Note: the PDK is modified. The flow below ran on ASAP7 with modified .lib files, in which the cells' delays, pin capacitances and power were randomly rescaled. The results are therefore not those of the original ASAP7. The other PDK files (.lef, .gds, wire RC) are unchanged.

`config.mk`:
```
export PLATFORM = asap7
export DESIGN_NAME = req_fork_join
export DESIGN_NICKNAME = d
export VERILOG_FILES = /design/src/rtl/req_fork_join.sv
export SDC_FILE = /design/constraint.sdc
export NUM_CORES = 1
export LEC_CHECK = 0
export BUFFER_PORTS_ARGS = -buffer_cell BUFx2_ASAP7_75t_R
export CAP_MARGIN = 40
export CORE_MARGIN = 1.5
export CORE_UTILIZATION = 40
export CORNER = TC
export DETAILED_ROUTE_END_ITERATION = 12
export PLACE_DENSITY_LB_ADDON = 0.12
export SLEW_MARGIN = 10
export SYNTH_ARGS = -nofsm -noshare
export SYNTH_HDL_FRONTEND = slang
export SYNTH_SLANG_ARGS = --single-unit
export TC_NLDM_LIB_FILES = /design/modified/asap7sc7p5t_AO_RVT_TT_nldm_211120.lib /design/modified/asap7sc7p5t_INVBUF_RVT_TT_nldm_220122.lib /design/modified/asap7sc7p5t_OA_RVT_TT_nldm_211120.lib /design/modified/asap7sc7p5t_SIMPLE_RVT_TT_nldm_211120.lib /design/modified/asap7sc7p5t_SEQ_RVT_TT_nldm_220123.lib
```
`constraint.sdc`:
```
# times in ps, capacitances in fF
create_clock -name clk -period 440 [get_ports clk]
set_input_delay 66 -clock clk [delete_from_list [all_inputs] [get_ports clk]]
set_output_delay 66 -clock clk [all_outputs]
set_load 3 [all_outputs]
```
`src/rtl/req_fork_join.sv`:
```
// rtl/req_fork_join.sv - clocked fork/join request sequencer with timeout
//
// Purpose:
//   Launches a one-cycle request pulse to the enabled workers of a round.
//   Collects their asynchronous done-req rising edges and pulses fin once
//   every enabled worker has answered. Flags a sticky timeout when a worker
//   stays silent for TIMEOUT_CYCLES cycles in WAIT.
//
// Parameters:
//   REQ_NUMBER     number of worker channels (>=1)
//   SYNC_STAGES    flops per reqs synchroniser (>=2)
//   TIMEOUT_CYCLES WAIT cycles before timeout; 0 disables the timeout
//   CNT_W          width of roundCount
//
// Ports:
//   clk         in   1           single clock, all logic on posedge
//   rst_n       in   1           asynchronous active-low reset
//   start       in   1           begin a round; sampled only in IDLE
//   mask        in   REQ_NUMBER  channels taking part; captured with start
//   reqs        in   REQ_NUMBER  asynchronous done-reqs (rising edge = done)
//   launch      out  REQ_NUMBER  one-cycle request pulse to enabled workers
//   busy        out  1           high from start accept until back in IDLE
//   fin         out  1           one-cycle pulse: all enabled workers done
//   timeout     out  1           sticky error flag; cleared by next accepted start
//   pending     out  REQ_NUMBER  enabled channels not yet done
//   roundCount  out  CNT_W       completed rounds, wraps modulo 2^CNT_W

module req_fork_join #(
  parameter int REQ_NUMBER     = 2,
  parameter int SYNC_STAGES    = 2,
  parameter int TIMEOUT_CYCLES = 1024,
  parameter int CNT_W          = 16
) (
  input  logic                  clk,
  input  logic                  rst_n,
  input  logic                  start,
  input  logic [REQ_NUMBER-1:0] mask,
  input  logic [REQ_NUMBER-1:0] reqs,
  output logic [REQ_NUMBER-1:0] launch,
  output logic                  busy,
  output logic                  fin,
  output logic                  timeout,
  output logic [REQ_NUMBER-1:0] pending,
  output logic [CNT_W-1:0]      roundCount
);

  // The timer only has to reach TIMEOUT_CYCLES-1, so clog2 bits are enough.
  localparam int TMR_W = (TIMEOUT_CYCLES > 1) ? $clog2(TIMEOUT_CYCLES) : 1;
  localparam bit TMR_EN = (TIMEOUT_CYCLES != 0);
  localparam int TMR_LAST_INT = (TIMEOUT_CYCLES > 0) ? (TIMEOUT_CYCLES - 1) : 0;
  localparam logic [TMR_W-1:0] TMR_LAST = TMR_W'(TMR_LAST_INT);

  typedef enum logic [2:0] {
    ST_IDLE   = 3'd0,
    ST_LAUNCH = 3'd1,
    ST_WAIT   = 3'd2,
    ST_DONE   = 3'd3,
    ST_TOUT   = 3'd4
  } state_t;

  state_t                                 state_q, state_d;
  logic [SYNC_STAGES-1:0][REQ_NUMBER-1:0] sync_q, sync_d;
  logic [REQ_NUMBER-1:0]                  prev_q, prev_d;
  logic [REQ_NUMBER-1:0]                  active_mask_q, active_mask_d;
  logic [REQ_NUMBER-1:0]                  pending_q, pending_d;
  logic                                   timeout_q, timeout_d;
  logic [TMR_W-1:0]                       timer_q, timer_d;
  logic [CNT_W-1:0]                       round_count_q, round_count_d;

  logic [REQ_NUMBER-1:0]                  req_sync;
  logic [REQ_NUMBER-1:0]                  req_edge;
  logic [REQ_NUMBER-1:0]                  pending_cleared;

  // ------------------------------------------------------------------
  // Input conditioning: shift register synchroniser, then a history flop
  // for rising-edge detection. Stage 0 samples the raw asynchronous input.
  // ------------------------------------------------------------------
  always_comb begin
    sync_d   = {sync_q[SYNC_STAGES-2:0], reqs};
    req_sync = sync_q[SYNC_STAGES-1];
    prev_d   = req_sync;
    req_edge = req_sync & ~prev_q;
  end

  // Edges only count for channels of the current round; repeat edges on an
  // already-cleared channel fall out naturally because the bit is already 0.
  assign pending_cleared = pending_q & ~(req_edge & active_mask_q);

  // ------------------------------------------------------------------
  // State register and datapath flops
  // ------------------------------------------------------------------
  always_ff @(posedge clk or negedge rst_n) begin
    if (!rst_n) begin
      state_q       <= ST_IDLE;
      sync_q        <= '0;
      prev_q        <= '0;
      active_mask_q <= '0;
      pending_q     <= '0;
      timeout_q     <= 1'b0;
      timer_q       <= '0;
      round_count_q <= '0;
    end else begin
      state_q       <= state_d;
      sync_q        <= sync_d;
      prev_q        <= prev_d;
      active_mask_q <= active_mask_d;
      pending_q     <= pending_d;
      timeout_q     <= timeout_d;
      timer_q       <= timer_d;
      round_count_q <= round_count_d;
    end
  end

  // ------------------------------------------------------------------
  // Next-state and datapath update
  // ------------------------------------------------------------------
  always_comb begin
    state_d       = state_q;
    active_mask_d = active_mask_q;
    pending_d     = pending_q;
    timeout_d     = timeout_q;
    timer_d       = timer_q;
    round_count_d = round_count_q;

    unique case (state_q)
      ST_IDLE: begin
        // Edges arriving here (e.g. a level high at reset release) are
        // deliberately not looked at: pending only moves in LAUNCH/WAIT.
        if (start) begin
          timeout_d     = 1'b0;
          active_mask_d = mask;
          pending_d     = mask;
          timer_d       = '0;
          // An empty round still completes, it just skips the launch.
          state_d       = (mask != '0) ? ST_LAUNCH : ST_DONE;
        end
      end

      ST_LAUNCH: begin
        // A worker may already be answering while the launch is out.
        pending_d = pending_cleared;
        state_d   = ST_WAIT;
      end

      ST_WAIT: begin
        pending_d = pending_cleared;
        // Completion is tested before expiry so a last answer arriving on
        // the final timer cycle still finishes the round cleanly.
        if ((pending_q & ~req_edge) == '0) begin
          state_d = ST_DONE;
        end else begin
          timer_d = timer_q + TMR_W'(1);
          if (TMR_EN && (timer_q == TMR_LAST)) begin
            state_d = ST_TOUT;
          end
        end
      end

      ST_DONE: begin
        round_count_d = round_count_q + CNT_W'(1);
        state_d       = ST_IDLE;
      end

      ST_TOUT: begin
        // pending keeps the silent channels for post-mortem inspection.
        timeout_d = 1'b1;
        state_d   = ST_IDLE;
      end

      default: begin
        state_d = ST_IDLE;
      end
    endcase
  end

  // ------------------------------------------------------------------
  // Outputs: decoded from flops only, so no input-to-output paths.
  // ------------------------------------------------------------------
  assign launch     = (state_q == ST_LAUNCH) ? active_mask_q : '0;
  assign busy       = (state_q != ST_IDLE);
  assign fin        = (state_q == ST_DONE);
  assign timeout    = timeout_q;
  assign pending    = pending_q;
  assign roundCount = round_count_q;

endmodule

```
`asap7_excerpts/config.mk`:
```
# Some lines of asap7/config.mk
# A value set with ?= is a default, which the design's own settings replace.
export DONT_USE_CELLS          = *x1p*_ASAP7* *xp*_ASAP7*
export DONT_USE_CELLS          += SDF* ICG*
export MIN_ROUTING_LAYER       ?= M2
export MIN_CLK_ROUTING_LAYER   ?= M4
export MAX_ROUTING_LAYER       ?= M7
```
`asap7_excerpts/tech.lef`:
```
# Some lines of asap7/lef/asap7_tech_1x_201209.lef
LAYER M1
  TYPE ROUTING ;
  DIRECTION VERTICAL ;
  PITCH 0.036 ;
  WIDTH 0.018 ;
END M1
LAYER M2
  TYPE ROUTING ;
  DIRECTION HORIZONTAL ;
  WIDTH 0.018 ;
  PITCH 0.045 0.036 ;
END M2
LAYER M3
  TYPE ROUTING ;
  DIRECTION VERTICAL ;
  PITCH 0.036 ;
  WIDTH 0.018 ;
END M3
LAYER M4
  TYPE ROUTING ;
  DIRECTION HORIZONTAL ;
  PITCH 0.048 ;
  WIDTH 0.024 ;
END M4
LAYER M5
  TYPE ROUTING ;
  DIRECTION VERTICAL ;
  PITCH 0.048 ;
  WIDTH 0.024 ;
END M5
LAYER M6
  TYPE ROUTING ;
  DIRECTION HORIZONTAL ;
  PITCH 0.064 ;
  WIDTH 0.032 ;
END M6
LAYER M7
  TYPE ROUTING ;
  DIRECTION VERTICAL ;
  PITCH 0.064 ;
  WIDTH 0.032 ;
  TYPE ROUTING ;
  DIRECTION VERTICAL ;
END M7
# Some lines of asap7/lef/asap7sc7p5t_28_R_1x_220121a.lef
SITE asap7sc7p5t
  CLASS CORE ;
  SIZE 0.054 BY 0.270 ;
END asap7sc7p5t
```
`asap7_excerpts/setRC.tcl`:
```
# Some lines of asap7/setRC.tcl
# Resistance in kohm and capacitance in fF, per um of wire. Final timing uses extracted values instead.
set_layer_rc -layer M2 -resistance 4.62311E-02 -capacitance 1.84542E-01
set_layer_rc -layer M3 -resistance 3.63251E-02 -capacitance 1.53955E-01
set_layer_rc -layer M4 -resistance 2.03083E-02 -capacitance 1.89434E-01
set_layer_rc -layer M5 -resistance 1.93005E-02 -capacitance 1.71593E-01
set_layer_rc -layer M6 -resistance 1.18619E-02 -capacitance 1.76146E-01
set_layer_rc -layer M7 -resistance 1.25311E-02 -capacitance 1.47030E-01
set_wire_rc -signal -resistance 3.23151E-02 -capacitance 1.73323E-01
set_wire_rc -clock -resistance 5.13971E-02 -capacitance 1.44549E-01
```
`asap7_excerpts/modified/cells.lib`:
```
/* Modified .lib (not the original ASAP7 values) */
/* An excerpt, not the whole library; the values are the modified ones that the flow read. Cells:
   for some kinds of gate, the type with the most instances after synthesis (run 1). Some cells of
   the worst setup path after synthesis (run 1) are included. Some of that path's arcs have their
   delay table, with only the index points near the path's slews and loads. Where several tables fit
   an arc's edges, the slowest sets its delay; tables that set no delay on this path are left out.
   Further tables are examples, with their first few index points only. All files have the units and
   conditions of the first. Everything else is left out. */
/* /design/modified/asap7sc7p5t_AO_RVT_TT_nldm_211120.lib (modified) */
library (asap7sc7p5t_AO_RVT_TT_nldm_211120) {
  delay_model : table_lookup;
  capacitive_load_unit (1,ff);
  leakage_power_unit : "1pW";
  time_unit : "1ps";
  voltage_unit : "1V";
  nom_voltage : 0.7;
  lu_table_template (delay_template_7x7_x1) {
    variable_1 : input_net_transition;
    variable_2 : total_output_net_capacitance;
  }
  cell (AO21x1_ASAP7_75t_R) {
    area : 0.08748;
    leakage_power () {
      value : 279.066;
    }
    pin (Y) {
      direction : output;
      function : "(A1 * A2) + (B)";
      timing () {
        related_pin : "A1";
        timing_sense : positive_unate;
        timing_type : combinational;
        cell_rise (delay_template_7x7_x1) {
          index_1 ("5, 10");
          index_2 ("0.72, 1.44");
          values ( \
            "14.8091, 17.7157", \
            "15.7931, 18.6983" \
          );
        }
      }
    }
    pin (A1) {
      direction : input;
      capacitance : 0.622748;
    }
    pin (A2) {
      direction : input;
      capacitance : 0.638422;
    }
    pin (B) {
      direction : input;
      capacitance : 0.639225;
    }
  }
}
/* /design/modified/asap7sc7p5t_INVBUF_RVT_TT_nldm_220122.lib (modified) */
library (asap7sc7p5t_INVBUF_RVT_TT_nldm_211120) {
  lu_table_template (delay_template_7x7_x1) {
    variable_1 : input_net_transition;
    variable_2 : total_output_net_capacitance;
  }
  power_lut_template (power_template_7x7_x1) {
    variable_1 : input_transition_time;
    variable_2 : total_output_net_capacitance;
  }
  cell (BUFx2_ASAP7_75t_R) {
    area : 0.0729;
    leakage_power () {
      value : 249.66;
    }
    pin (Y) {
      direction : output;
      function : "A";
    }
    pin (A) {
      direction : input;
      capacitance : 0.758676;
    }
  }
  cell (BUFx6f_ASAP7_75t_R) {
    area : 0.1458;
    pin (Y) {
      direction : output;
      function : "A";
      timing () {
        related_pin : "A";
        timing_sense : positive_unate;
        timing_type : combinational;
        cell_fall (delay_template_7x7_x1) {
          index_1 ("5, 10, 20");
          index_2 ("2.88, 5.76, 11.52");
          values ( \
            "16.6486, 19.0095, 22.9573", \
            "18.5701, 20.933, 24.8888", \
            "22.3234, 24.6528, 28.609" \
          );
        }
      }
    }
    pin (A) {
      direction : input;
      capacitance : 1.70808;
    }
  }
  cell (INVx1_ASAP7_75t_R) {
    area : 0.04374;
    leakage_power () {
      value : 76.2266;
    }
    pin (Y) {
      direction : output;
      function : "!A";
      internal_power () {
        related_pin : "A";
        rise_power (power_template_7x7_x1) {
          index_1 ("5, 10");
          index_2 ("0.72, 1.44");
          values ( \
            "0.0984766, 0.101053", \
            "0.094152, 0.0965828" \
          );
        }
      }
    }
    pin (A) {
      direction : input;
      capacitance : 0.576533;
    }
  }
  cell (INVx2_ASAP7_75t_R) {
    area : 0.05832;
    pin (Y) {
      direction : output;
      function : "!A";
      timing () {
        related_pin : "A";
        timing_sense : negative_unate;
        timing_type : combinational;
        cell_fall (delay_template_7x7_x1) {
          index_1 ("40, 80");
          index_2 ("1.44, 2.88");
          values ( \
            "16.5057, 22.6299", \
            "21.5356, 30.007" \
          );
        }
      }
    }
    pin (A) {
      direction : input;
      capacitance : 1.10931;
    }
  }
}
/* /design/modified/asap7sc7p5t_OA_RVT_TT_nldm_211120.lib (modified) */
library (asap7sc7p5t_OA_RVT_TT_nldm_211120) {
  lu_table_template (delay_template_7x7_x1) {
    variable_1 : input_net_transition;
    variable_2 : total_output_net_capacitance;
  }
  cell (OAI21x1_ASAP7_75t_R) {
    area : 0.11664;
    leakage_power () {
      value : 339.006;
    }
    pin (Y) {
      direction : output;
      function : "(!A1 * !A2) + (!B)";
      timing () {
        related_pin : "A1";
        timing_sense : negative_unate;
        timing_type : combinational;
        cell_rise (delay_template_7x7_x1) {
          index_1 ("5, 10");
          index_2 ("0.72, 1.44, 2.88");
          values ( \
            "7.85202, 10.0179, 14.3163", \
            "9.00494, 11.1925, 15.5181" \
          );
        }
      }
    }
    pin (A1) {
      direction : input;
      capacitance : 1.05678;
    }
    pin (A2) {
      direction : input;
      capacitance : 0.904872;
    }
    pin (B) {
      direction : input;
      capacitance : 1.18816;
    }
  }
}
/* /design/modified/asap7sc7p5t_SIMPLE_RVT_TT_nldm_211120.lib (modified) */
library (asap7sc7p5t_SIMPLE_RVT_TT_nldm_211120) {
  lu_table_template (delay_template_7x7_x1) {
    variable_1 : input_net_transition;
    variable_2 : total_output_net_capacitance;
  }
  power_lut_template (power_template_7x7_x1) {
    variable_1 : input_transition_time;
    variable_2 : total_output_net_capacitance;
  }
  cell (AND3x1_ASAP7_75t_R) {
    area : 0.08748;
    leakage_power () {
      value : 178.345;
    }
    pin (Y) {
      direction : output;
      function : "(A * B * C)";
      timing () {
        related_pin : "A";
        timing_sense : positive_unate;
        timing_type : combinational;
        cell_rise (delay_template_7x7_x1) {
          index_1 ("5, 10");
          index_2 ("0.72, 1.44");
          values ( \
            "21.6842, 25.4287", \
            "22.967, 26.7584" \
          );
        }
      }
    }
    pin (A) {
      direction : input;
      capacitance : 0.678218;
    }
    pin (B) {
      direction : input;
      capacitance : 0.635967;
    }
    pin (C) {
      direction : input;
      capacitance : 0.635133;
    }
  }
  cell (NAND2x1_ASAP7_75t_R) {
    area : 0.08748;
    leakage_power () {
      value : 123.168;
    }
    pin (Y) {
      direction : output;
      function : "(!A) + (!B)";
      timing () {
        related_pin : "A";
        timing_sense : negative_unate;
        timing_type : combinational;
        cell_rise (delay_template_7x7_x1) {
          index_1 ("5, 10, 20");
          index_2 ("0.72, 1.44");
          values ( \
            "13.1789, 16.9435", \
            "15.3575, 19.2456", \
            "20.0034, 23.8182" \
          );
        }
      }
    }
    pin (A) {
      direction : input;
      capacitance : 1.02979;
    }
    pin (B) {
      direction : input;
      capacitance : 1.02994;
    }
  }
  cell (NOR2x1_ASAP7_75t_R) {
    area : 0.08748;
    leakage_power () {
      value : 113.247;
    }
    pin (Y) {
      direction : output;
      function : "(!A * !B)";
      timing () {
        related_pin : "A";
        timing_sense : negative_unate;
        timing_type : combinational;
        cell_rise (delay_template_7x7_x1) {
          index_1 ("5, 10, 20");
          index_2 ("0.72, 1.44, 2.88");
          values ( \
            "11.2054, 14.5927, 21.2658", \
            "13.0207, 16.4348, 23.1426", \
            "15.903, 19.702, 26.4458" \
          );
        }
      }
    }
    pin (A) {
      direction : input;
      capacitance : 0.951292;
    }
    pin (B) {
      direction : input;
      capacitance : 0.966321;
    }
  }
  cell (OR3x1_ASAP7_75t_R) {
    area : 0.08748;
    leakage_power () {
      value : 140.277;
    }
    pin (Y) {
      direction : output;
      function : "(A) + (B) + (C)";
    }
    pin (A) {
      direction : input;
      capacitance : 0.745301;
    }
    pin (B) {
      direction : input;
      capacitance : 0.696858;
    }
    pin (C) {
      direction : input;
      capacitance : 0.697218;
    }
  }
  cell (OR5x1_ASAP7_75t_R) {
    area : 0.11664;
    pin (Y) {
      direction : output;
      function : "(A) + (B) + (C) + (D) + (E)";
      timing () {
        related_pin : "C";
        timing_sense : positive_unate;
        timing_type : combinational;
        cell_fall (delay_template_7x7_x1) {
          index_1 ("5, 10, 20");
          index_2 ("1.44, 2.88");
          values ( \
            "33.3026, 38.3769", \
            "34.0581, 39.1472", \
            "35.4892, 40.5837" \
          );
        }
      }
    }
    pin (A) {
      direction : input;
      capacitance : 0.650993;
    }
    pin (B) {
      direction : input;
      capacitance : 0.59178;
    }
    pin (C) {
      direction : input;
      capacitance : 0.589688;
    }
    pin (D) {
      direction : input;
      capacitance : 0.590481;
    }
    pin (E) {
      direction : input;
      capacitance : 0.637489;
    }
  }
  cell (TIEHIx1_ASAP7_75t_R) {
    area : 0.04374;
    leakage_power () {
      value : 1.28894;
    }
    pin (H) {
      direction : output;
      function : "1";
    }
  }
  cell (XNOR2x1_ASAP7_75t_R) {
    area : 0.17496;
    pin (Y) {
      direction : output;
      function : "(A * B) + (!A * !B)";
      timing () {
        related_pin : "B";
        timing_sense : negative_unate;
        timing_type : combinational;
        when : "!A";
        cell_rise (delay_template_7x7_x1) {
          index_1 ("5, 10, 20");
          index_2 ("0.72, 1.44");
          values ( \
            "10.9341, 14.0802", \
            "12.423, 15.5826", \
            "15.0911, 18.4666" \
          );
        }
      }
    }
    pin (A) {
      direction : input;
      capacitance : 1.77789;
    }
    pin (B) {
      direction : input;
      capacitance : 1.77413;
    }
  }
  cell (XNOR2x2_ASAP7_75t_R) {
    area : 0.16038;
    leakage_power () {
      value : 527.478;
    }
    pin (Y) {
      direction : output;
      function : "(A * B) + (!A * !B)";
      internal_power () {
        related_pin : "B";
        when : "!A";
        rise_power (power_template_7x7_x1) {
          index_1 ("5, 10, 20");
          index_2 ("1.44, 2.88, 5.76");
          values ( \
            "0.357474, 0.363196, 0.368819", \
            "0.354584, 0.360069, 0.365485", \
            "0.350328, 0.355813, 0.361538" \
          );
        }
      }
    }
    pin (A) {
      direction : input;
      capacitance : 1.13801;
    }
    pin (B) {
      direction : input;
      capacitance : 1.10021;
    }
  }
}
/* /design/modified/asap7sc7p5t_SEQ_RVT_TT_nldm_220123.lib (modified) */
library (asap7sc7p5t_SEQ_RVT_TT_nldm_220123) {
  lu_table_template (delay_template_7x7) {
    variable_1 : input_net_transition;
    variable_2 : total_output_net_capacitance;
  }
  power_lut_template (passive_power_template_7x1) {
    variable_1 : input_transition_time;
  }
  cell (DFFASRHQNx1_ASAP7_75t_R) {
    area : 0.37908;
    leakage_power () {
      value : 652.134;
    }
    pin (QN) {
      direction : output;
      function : "IQN";
      timing () {
        related_pin : "CLK";
        timing_sense : non_unate;
        timing_type : rising_edge;
        cell_rise (delay_template_7x7) {
          index_1 ("5, 10, 20");
          index_2 ("5.76, 11.52");
          values ( \
            "63.287, 82.7096", \
            "64.6707, 84.0936", \
            "67.3576, 86.7968" \
          );
        }
      }
    }
    pin (CLK) {
      direction : input;
      capacitance : 0.449012;
      internal_power () {
        when : "(!D * !RESETN * !SETN * !QN)";
        rise_power (passive_power_template_7x1) {
          index_1 ("5, 10");
          values ( \
            "0.296386, 0.29316" \
          );
        }
      }
    }
    pin (D) {
      direction : input;
      capacitance : 0.544829;
    }
    pin (RESETN) {
      direction : input;
      capacitance : 0.717596;
    }
    pin (SETN) {
      direction : input;
      capacitance : 1.04707;
    }
    ff (IQN,IQNN) {
      clear : "!SETN";
      clocked_on : "CLK";
      next_state : "!D";
      preset : "!RESETN";
    }
  }
}
```
(results with the modified .lib)
======== Word-level counts from Yosys, hierarchy flattened ========
Index checks and enable logic that the tools add are counted.
storage, ports and cells
  bits in registers ....................... 40
  bits in latches ......................... 0
  RAM bits ................................ 0
  bits in read-only memories .............. 0
  output and inout bits ................... 23
  memories kept ........................... 0
operators by class
  add/subtract/negate cells ............... 2
  multipliers ............................. 0
  div/mod/pow operators ................... 0
  $lt $le $gt $ge ......................... 0
  equality and inequality tests ........... 8
  shifts and indexed selects .............. 0
  multiplexer cells ....................... 13
  bitwise logic cells ..................... 7
  reductions and logical operators ........ 13
operator list
  cell                     count
  $mux W10                 2
  $pmux W10 S2             1
  $add A16 B1 Y16 const B  1
  $add A10 B1 Y10 const B  1
  $eq A10 B10 Y1 const B   1
  $mux W3                  3
  $pmux W3 S3              1
  $and A2 B2 Y2            4
  $reduce_and A2 Y1        4
  $reduce_bool A2 Y1       4
  $eq A3 B2 Y1 const B     2
  $mux W2                  3
  $not A2 Y2               3
  $ne A2 B2 Y1 const B     2
  $pmux W2 S2              1
  $eq A3 B1 Y1 const B     1
  $eq A3 B3 Y1 const B     1
  $logic_not A3 Y1         1
  $ne A3 B3 Y1 const B     1
  $reduce_and A3 Y1        1
  $reduce_bool A3 Y1       1
  $logic_not A2 Y1         1
  $pmux W1 S2              1
  $reduce_or A2 Y1         1
  $mux W1                  1

======== Longest topological paths before layout ========
Gate-level depths: netlist (run 1).
  depth in word-level cells ............... 7
  gate-level depth with buffers ........... 6
  gate-level depth less buffers ........... 5

======== Worst setup path before layout (run 1) ========
OpenSTA, ideal clock, no wires.
  kind .................................... register to register
  start point ............................. reg state_q[2]
  end point ............................... reg round_count_q[15] (netlist: roundCount[15])
  setup time .............................. 22.0 ps
  arrival time ............................ 212.9 ps
  setup slack ............................. 205.1 ps
  cell stages (with the launch flop) ...... 7
  buffers on the path ..................... 1
  cells stage by stage .................... DFFASRHQNx1 > INVx2 > OR4x1 > OR3x1 > BUFx6f > OR5x1 > XNOR2x1
between the ends
  word-level cells in the longest chain between the ends .. 1
ends and longest elaborated chain
  element                 RTL line  source
  start, declared         61        state_t state_q, state_d;
  start signal, assigned  103       state_q <= state_d;
  $eq A3 B2 Y1            125       unique case (state_q)
  end signal, assigned    110       round_count_q <= round_count_d;
  end, declared           68        logic [CNT_W-1:0] round_count_q, round_count_d;
No other way between the ends.
A chain may end at the register's enable or synchronous reset.

======== Worst setup path in the final report (run 1) ========
  start point ............................. reg state_q[1]
  end point ............................... out busy
between the ends
  word-level cells in the longest chain between the ends .. 1
ends and longest elaborated chain
  element             RTL line  source
  $reduce_bool A3 Y1  180       assign busy = (state_q != ST_IDLE);
  end, declared       40        output logic busy,
No other way between the ends.

======== The excerpt's cells in the synthesized netlist (run 1) ========
cells by type
  library cell                   count  total area (sq um)
  DFFASRHQNx1                    40     15.163
  INVx1                          40     1.750
  OR3x1                          15     1.312
  XNOR2x2                        14     2.245
  AND3x1                         10     0.875
  AO21x1                         10     0.875
  OAI21x1                        7      0.816
  NOR2x1                         6      0.525
  OR5x1                          5      0.583
  NAND2x1                        5      0.437
  BUFx2                          4      0.292
  XNOR2x1                        2      0.350
  BUFx6f                         1      0.146
  INVx2                          1      0.058
  TIEHIx1                        1      0.044
  types not in the excerpt (12)  40     4.287
  all cells                      201    29.758

======== Worst setup path after synthesis (run 1), arc by arc ========
OpenSTA, ideal clock, no wires.
start of the path
  kind .................................... register to register
  launch clock arrival .................... 0.0 ps
arcs
  library cell  arc      edges       input slew (ps)  fanout  load capacitance (fF)  cell delay (ps)  output arrival (ps)
  DFFASRHQNx1   CLK->QN  rise->rise  0.0              8       6.14                   63.2             63.2
  INVx2         A->Y     rise->fall  53.1             2       1.39                   17.9             81.1
  OR4x1         B->Y     fall->fall  20.2             4       3.17                   34.6             115.7
  OR3x1         C->Y     fall->fall  21.7             1       1.71                   25.3             141.0
  BUFx6f        A->Y     fall->fall  13.2             9       6.75                   22.8             163.8
  OR5x1         C->Y     fall->fall  13.0             1       1.77                   35.7             199.5
  XNOR2x1       B->Y     fall->rise  16.9             1       0.54                   13.4             212.9
at the end point
  arrival time ............................ 212.9 ps
  data required time ...................... 418.0 ps
  setup slack ............................. 205.1 ps

(results with the modified .lib)
==> run metrics, run 1 <==
status finished, final reports clean; Layout area overhead 19.5%; H-tree depth 2; FFs w/ async S/R, synth 100%; antenna cell count 0; DRC viols 0; Fmax 3240 MHz; grt M2 use 10.8%; Clock Pin Slew Worst Setup and Hold Paths 38 ps; PD cells 9900 mW/mm^2; CTS tree done; die area 135 sq um; IO Port Bufs 29; total CTS buffers 5; RSZ-0062 raised after global routing no; vias in the first global route 1880; min Tclk post-route 309 ps; largest family of logic cells by synthesized area simple AND/OR/NAND/NOR gates; DRT Pass-1 Iters 4; Min-Delay Path Class input pin to flop; CTS sink cnt 40; post-synthesis compound-gate area fraction 12.5%; DRT iter0 DRCs 80; Ys Warns 1; die span in y 11.6 um; M4 Use GR 2.26%; simple-gate share of the synthesized area 19.8%; first-pass GRT wire length 878 um; initial core utilization 41.4%; Vias/cell 5.89; Critical Path AT 243 ps; Tot Pwr 352 uW; top cells by count, synth 40 x DFFASRHQNx1, 40 x INVx1, 15 x OR3x1; Vias 1966; sequential fraction of the synthesis area 51.0%; Mapped Avg Cell Area 0.148 sq um; Fillers 402; Rows 31; maxcap violations 0; share of cells above drive strength 1 27.2%; Adder-Cell Fraction of Synth Area 0%; Synth top area share 51.0%; top post-synthesis cells by area DFFASRHQNx1 51%, XNOR2x2 7.5%, INVx1 5.9%, OR3x1 4.4%, OR4x1 3.1%; nets@finish 279; CP required 374 ps; Final period util 70.1%; Final Slew Violations 0; Congestion Overflow GR 0; post-synth cell types 27; CORE AREA 71.9 sq um; final wirelength 524 um; Static Leakage 46.8 nW; DR WL/cell 1.57 um; Setup CP Type flop to output port; CTS max path bufs 2; most used routing layer M2; Main synth FF type DFFASRHQNx1; Worst-Margin Slew 176 ps; Clock Tree Root BUFx2; Layout Cells excl Fill 334; pin count of the biggest net entering global routing 41; Setup TNS Final 0 ps; area leader, netlist DFFASRHQNx1; Worst setup EP type output port; critical path peak fanout 13; Hold Fails Final Rpt 0; dpl cells 325; pre-CTS setup slack 158 ps; Final Util 49.5%; Detail Placement HPWL 393 um; Post-Synthesis Cells 201; num ports 30; slack of the critical path 131 ps; Antenna Nets Post-Route 0; Global Route Usage Sum 4.96%; Worst VDD drop 1.82 mV; die width 11.6 um; latest clock arrival within the worst-skew pair 60 ps; Startpoint Class flop; Seq cells post-synth 40; Synth Cell Area 29.8 sq um; endpoints failing setup 0; M3 Use GR 9.82%; routability cong. 0.525; Setup Skew 6.29 ps; XOR/XNOR share of the synthesized area 8.72%; Slew headroom 44.9%
==> routing by layer <==
metal	wire [um]	up-vias
M2	206	1094
M4	46	22
M5	15	0
M3	256	92
M1	-	758
M7	0	-
M6	0	0
==> where the power goes <==
group | total, mW | internal (mW) | switching (mW)
Sequential | 0.156 | 0.126 | 0.0302
Combinational | 0.150 | 0.0638 | 0.0858
Clock | 0.0468 | 0.0112 | 0.0355
Total | 0.352 | 0.201 | 0.152
==> through the flow <==
stage / instance area [sq um] / hold WS, ps
after floorplan: 31.5 / 40.4
after global placement: 34.9 / 40.7
after detailed placement: 34.9 / 40.9
after CTS: 35.4 / 2.56
after global routing: 35.6 / 17.7
final: 35.6 / 22.9
==> path summary, 6_finish.rpt <==
| kind | from | slack, ps | cells past startpoint | to |
|---|---|---|---|---|
| max in group asynchronous | rst_n | 360 | 1 | timer_q[6] |
| min in group asynchronous | rst_n | 45 | 1 | roundCount[5] |
| min | reqs[1] | 23 | 2 | sync_d[3] |
| max | state_q[1] | 131 | 3 | busy |
| max reg2reg | state_q[1] | 153 | 4 | timer_q[3] |
| min reg2reg | sync_d[2] | 40 | 1 | prev_d[0] |
==> final cells by class <==
| cell class | count | area (sq um) | area share (%) |
|---|---|---|---|
| repair buffers | 31 | 2.26 | 6.35 |
| tie cells | 40 | 1.75 | 4.92 |
| flip-flops and latches | 40 | 15.2 | 42.6 |
| multi-input cells | 113 | 12.2 | 34.3 |
| clock buffers | 6 | 0.481 | 1.35 |
| well taps | 62 | 1.81 | 5.08 |
| inverters | 41 | 1.81 | 5.08 |
| clock inverters | 1 | 0.0875 | 0.246 |
==> worst max-delay path: stages (launching register included) <==
cell         delay, ps
DFFASRHQNx1         86
AND3x1              51
INVx1               17
BUFx2               28
==> layout by cell type (no fill, tap or decap) <==
master	netlist	layout
INVx2	1	1
OA21x2	5	5
TIEHIx1	1	40
AND3x1	10	10
BUFx2	4	36
AND2x2	5	5
NAND2x1	5	5
AOI21x1	4	4
AND4x1	2	2
OAI22x1	1	1
INVx4	0	1
OAI21x1	7	7
AO32x1	1	1
OR3x1	15	15
DFFASRHQNx1	40	40
OR4x1	9	9
OR5x1	5	5
BUFx4f	0	1
OA211x2	5	5
OA31x2	1	1
OR2x2	5	5
XNOR2x1	2	2
AO21x1	10	10
XNOR2x2	14	14
INVx1	40	40
NOR3x1	1	1
NOR2x1	6	6
==> registers in the layout, summed over array words and instances, names as in the netlist, 2 cells and up <==
name	flops
prev_q	2
sync_d	2
active_mask_q	2
timer_q	10
prev_d	2
state_q	3
pending	2
roundCount	16
==> cells by family after synthesis <==
logic type | Yosys count
buf+inv | 47
flops | 40
other cells | 1
xor+xnor | 16
compound gates | 34
simple gates | 63
==> timing repair <==
item	in CTS	in global routing
endpoints found under the setup margin	0	0
hold endpoints to repair	0	2
hold buffers	0	2
resized for setup	0	0
setup buffers	0	0
(Power assumes the default switching activity.)
==> run 2, diff against run 1 <==
Settings changed: ABC_AREA from default to 1.
Clock period 440 ps to 305 ps, I/O delays scaled along.
(results with the modified .lib)
==> run metrics, run 2 <==
pre-CTS setup slack 46.2 ps (was 158 ps); min Tclk post-route 292 ps; Clock Pin Slew Worst Setup and Hold Paths 38 ps (about the same); critical path peak fanout 12 (was 13); slack of the critical path 12.7 ps (was 131 ps); total CTS buffers 5 (unchanged); endpoints failing setup 0 (unchanged); Min Hold Slack 6.81 ps (was 22.9 ps); first-pass GRT wire length 927 um (was 878 um); Setup TNS Final 0 ps (unchanged); XOR/XNOR share of the synthesized area 4.34% (was 8.72%); worst path bufs/invs 2 (unchanged); num ports 30 (unchanged); Rows 33 (was 31); Critical Path Max Stage Delay 72 ps (was 86 ps); Setup CP Type flop to output port (unchanged); IO Port Bufs 29 (unchanged); Hold Crit Endpoint active_mask_q[0] (was sync_d[3]); antenna cell count 0 (unchanged); area leader, netlist DFFASRHQNx1 (unchanged); hold_sp mask[0] (was reqs[1]); Layout area overhead 18.5% (was 19.5%); RSZ-0062 raised after global routing no (unchanged); status finished, final reports clean (unchanged); Post-DP Area 38.3 sq um (was 34.9 sq um); worst r2r path cells 6 (was 4); Critical Path AT 247 ps (was 243 ps); count leader, synth DFFASRHQNx1; die width 12.1 um (was 11.6 um); M4 routed WL 35 um (was 46 um); Reg-to-Reg Start state_q[1] (unchanged); Slew headroom 40.6% (was 44.9%); Seq cells post-synth 40 (unchanged); maxcap violations 0 (unchanged); pin count of the biggest net entering global routing 41 (unchanged); Final Cell Area 39.4 sq um (was 35.6 sq um); DRT Pass-1 Iters 2 (was 4); Critical Path Source state_q[0] (was state_q[1]); Startpoint Class flop (unchanged); DR WL/cell 1.45 um (was 1.57 um); Worst setup EP type output port (unchanged); Static Leakage 52.6 nW (was 46.8 nW); crit path cell chain OR2x2, OR2x2, INVx1, BUFx2 (was AND3x1, INVx1, BUFx2); nets@finish 315 (was 279); Vias 2124 (was 1966); PD cells 13500 mW/mm^2 (was 9900 mW/mm^2); Worst VDD drop 2.98 mV (was 1.82 mV); Final Util 48.7% (was 49.5%); Vias/cell 5.66 (was 5.89); slowest CP cell DFFASRHQNx1 (unchanged); Final period util 95.8%; FFs w/ async S/R, synth 100% (unchanged); Antenna Nets Post-Route 0 (unchanged); Worst-Margin Slew 190 ps (was 176 ps); DRC viols 0 (unchanged); Congestion Overflow GR 0 (unchanged); R2R Setup Slk 38 ps (was 153 ps); Clock Tree Root BUFx2 (unchanged); CORE AREA 80.8 sq um (was 71.9 sq um); Detail Placement HPWL 433 um (was 393 um); top post-synthesis cells by area DFFASRHQNx1 46%, OAI21x1 7.7%, OR3x1 6.3%, INVx1 5.1%, XOR2x2 4.3% (was DFFASRHQNx1 51%, XNOR2x2 7.5%, INVx1 5.9%, OR3x1 4.4%, OR4x1 3.1%); CTS max path bufs 2 (unchanged); reg2reg end timer_q[0] (was timer_q[3]); post-synth cell types 31 (was 27); Tot Pwr 532 uW (was 352 uW); H-tree depth 2 (unchanged); DRT iter0 DRCs 53 (was 80); Setup Skew 5.71 ps (was 6.29 ps); M3 wire len 270 um (was 256 um); post-synthesis compound-gate area fraction 17.9% (was 12.5%); CP required 259 ps (was 374 ps); share of cells above drive strength 1 32.4% (was 27.2%); Hold Fails Final Rpt 0 (unchanged); most used cell, CP OR2x2; Min-Delay Path Class input pin to flop (unchanged); CP delay by family, top flip-flops (unchanged); Ys Warns 1 (unchanged); most frequent cells in the layout 40 x DFFASRHQNx1, 40 x TIEHIx1, 39 x INVx1, 38 x BUFx2, 24 x OR3x1 (was 40 x INVx1, 40 x DFFASRHQNx1, 40 x TIEHIx1, 36 x BUFx2, 15 x OR3x1); Adder-Cell Fraction of Synth Area 0% (unchanged); final wirelength 543 um (was 524 um); Largest register FFs 16 (unchanged); dpl cells 363 (was 325); latest clock arrival within the worst-skew pair 60 ps (about the same); Post-Synthesis Cells 234 (was 201); Synth top area share 45.6% (was 51.0%); Synth Cell Area 33.2 sq um (was 29.8 sq um); vias in the first global route 2023 (was 1880); sequential fraction of the synthesis area 45.6% (was 51.0%); routability cong. 0.490 (was 0.525); die span in y 12.1 um (was 11.6 um); initial core utilization 41.1% (was 41.4%); CTS tree done (unchanged); Mapped Avg Cell Area 0.142 sq um (was 0.148 sq um); Layout Cells excl Fill 375 (was 334); Routed M2 length 222 um (was 206 um); die area 147 sq um (was 135 sq um); simple-gate share of the synthesized area 22.9% (was 19.8%); Final Slew Violations 0 (unchanged); top cells by count, synth 40 x DFFASRHQNx1, 39 x INVx1, 24 x OR3x1 (was 40 x DFFASRHQNx1, 40 x INVx1, 15 x OR3x1); Fmax 3420 MHz; CTS sink cnt 40 (unchanged); WHS Path Cells 2 (unchanged); Main synth FF type DFFASRHQNx1 (unchanged); Global Route Usage Sum 4.80% (was 4.96%); largest family of logic cells by synthesized area simple AND/OR/NAND/NOR gates (unchanged)
==> run 2: cell count changes after synthesis, sizes merged, moves of 2 or more <==
cell   before  now
AND3       10    1
AND4        2    0
INV        41   47
NAND2       5   15
OA21        5   12
OA211       5    1
OAI21       7   22
OR2         5   13
OR3        15   25
OR4         9   11
OR5         5    0
XNOR2      16    0
XOR2        0    9
==> run 2: final cells by class <==
cell class                 instances  area (sq um)
clock buffer                       8         0.802
fill                             423          41.5
inverter                          47          2.32
multi-input combinational        141          15.0
sequential                        40          15.2
tap                               66          1.92
tie                               40          1.75
timing repair buffer              33          2.41
==> run 2: worst reg2reg max path: cells and delay by family, from the launching register on <==
kind            cells  stage delay, ps
compound gates      2              82
buf+inv             2              41
flops               1              66
simple gates        2              64
==> run 2: how the worst max path moves through the flow <==
stage                 endpoint  slack, ps  depth (start not counted)
global placement    timer_q[0]         50                          6
floorplan           state_q[2]         85                          7
detailed placement  timer_q[2]         46                          6
global route               fin        0.8                          4
CTS                        fin         10                          4
finish                     fin         13                          4
==> run 2: cells by family (layout without fill, tap and decap cells) <==
kind of cell,after synthesis,in the layout
AO/OA/AOI/OAI,54,54
AND/OR/NAND/NOR,78,78
flip-flops,40,40
other,1,40
buffers and inverters,52,88
XOR/XNOR,9,9
==> run 2: routing by layer <==
layer | track usage [%] | share of wire, % | up-vias
M2 | 10.8 | 41 | 1170
M4 | 1.77 | 6.4 | 19
M7 | 0 | 0 | -
M3 | 9.51 | 50 | 71
M6 | 0 | 0 | 0
M5 | 1.33 | 2.6 | 0
M1 | - | - | 864
==> run 2: power breakdown <==
group          internal [mW]  switching (mW)
Combinational         0.0923           0.162
Clock                 0.0295          0.0514
Sequential             0.166          0.0311
Total                  0.287           0.245
==> run 2: what timing repair did <==
item	in CTS	in global routing
hold buffers	2	2
endpoints found under the hold margin	2	2
endpoints found under the setup margin	0	1
setup buffers	0	0
resized for setup	0	1
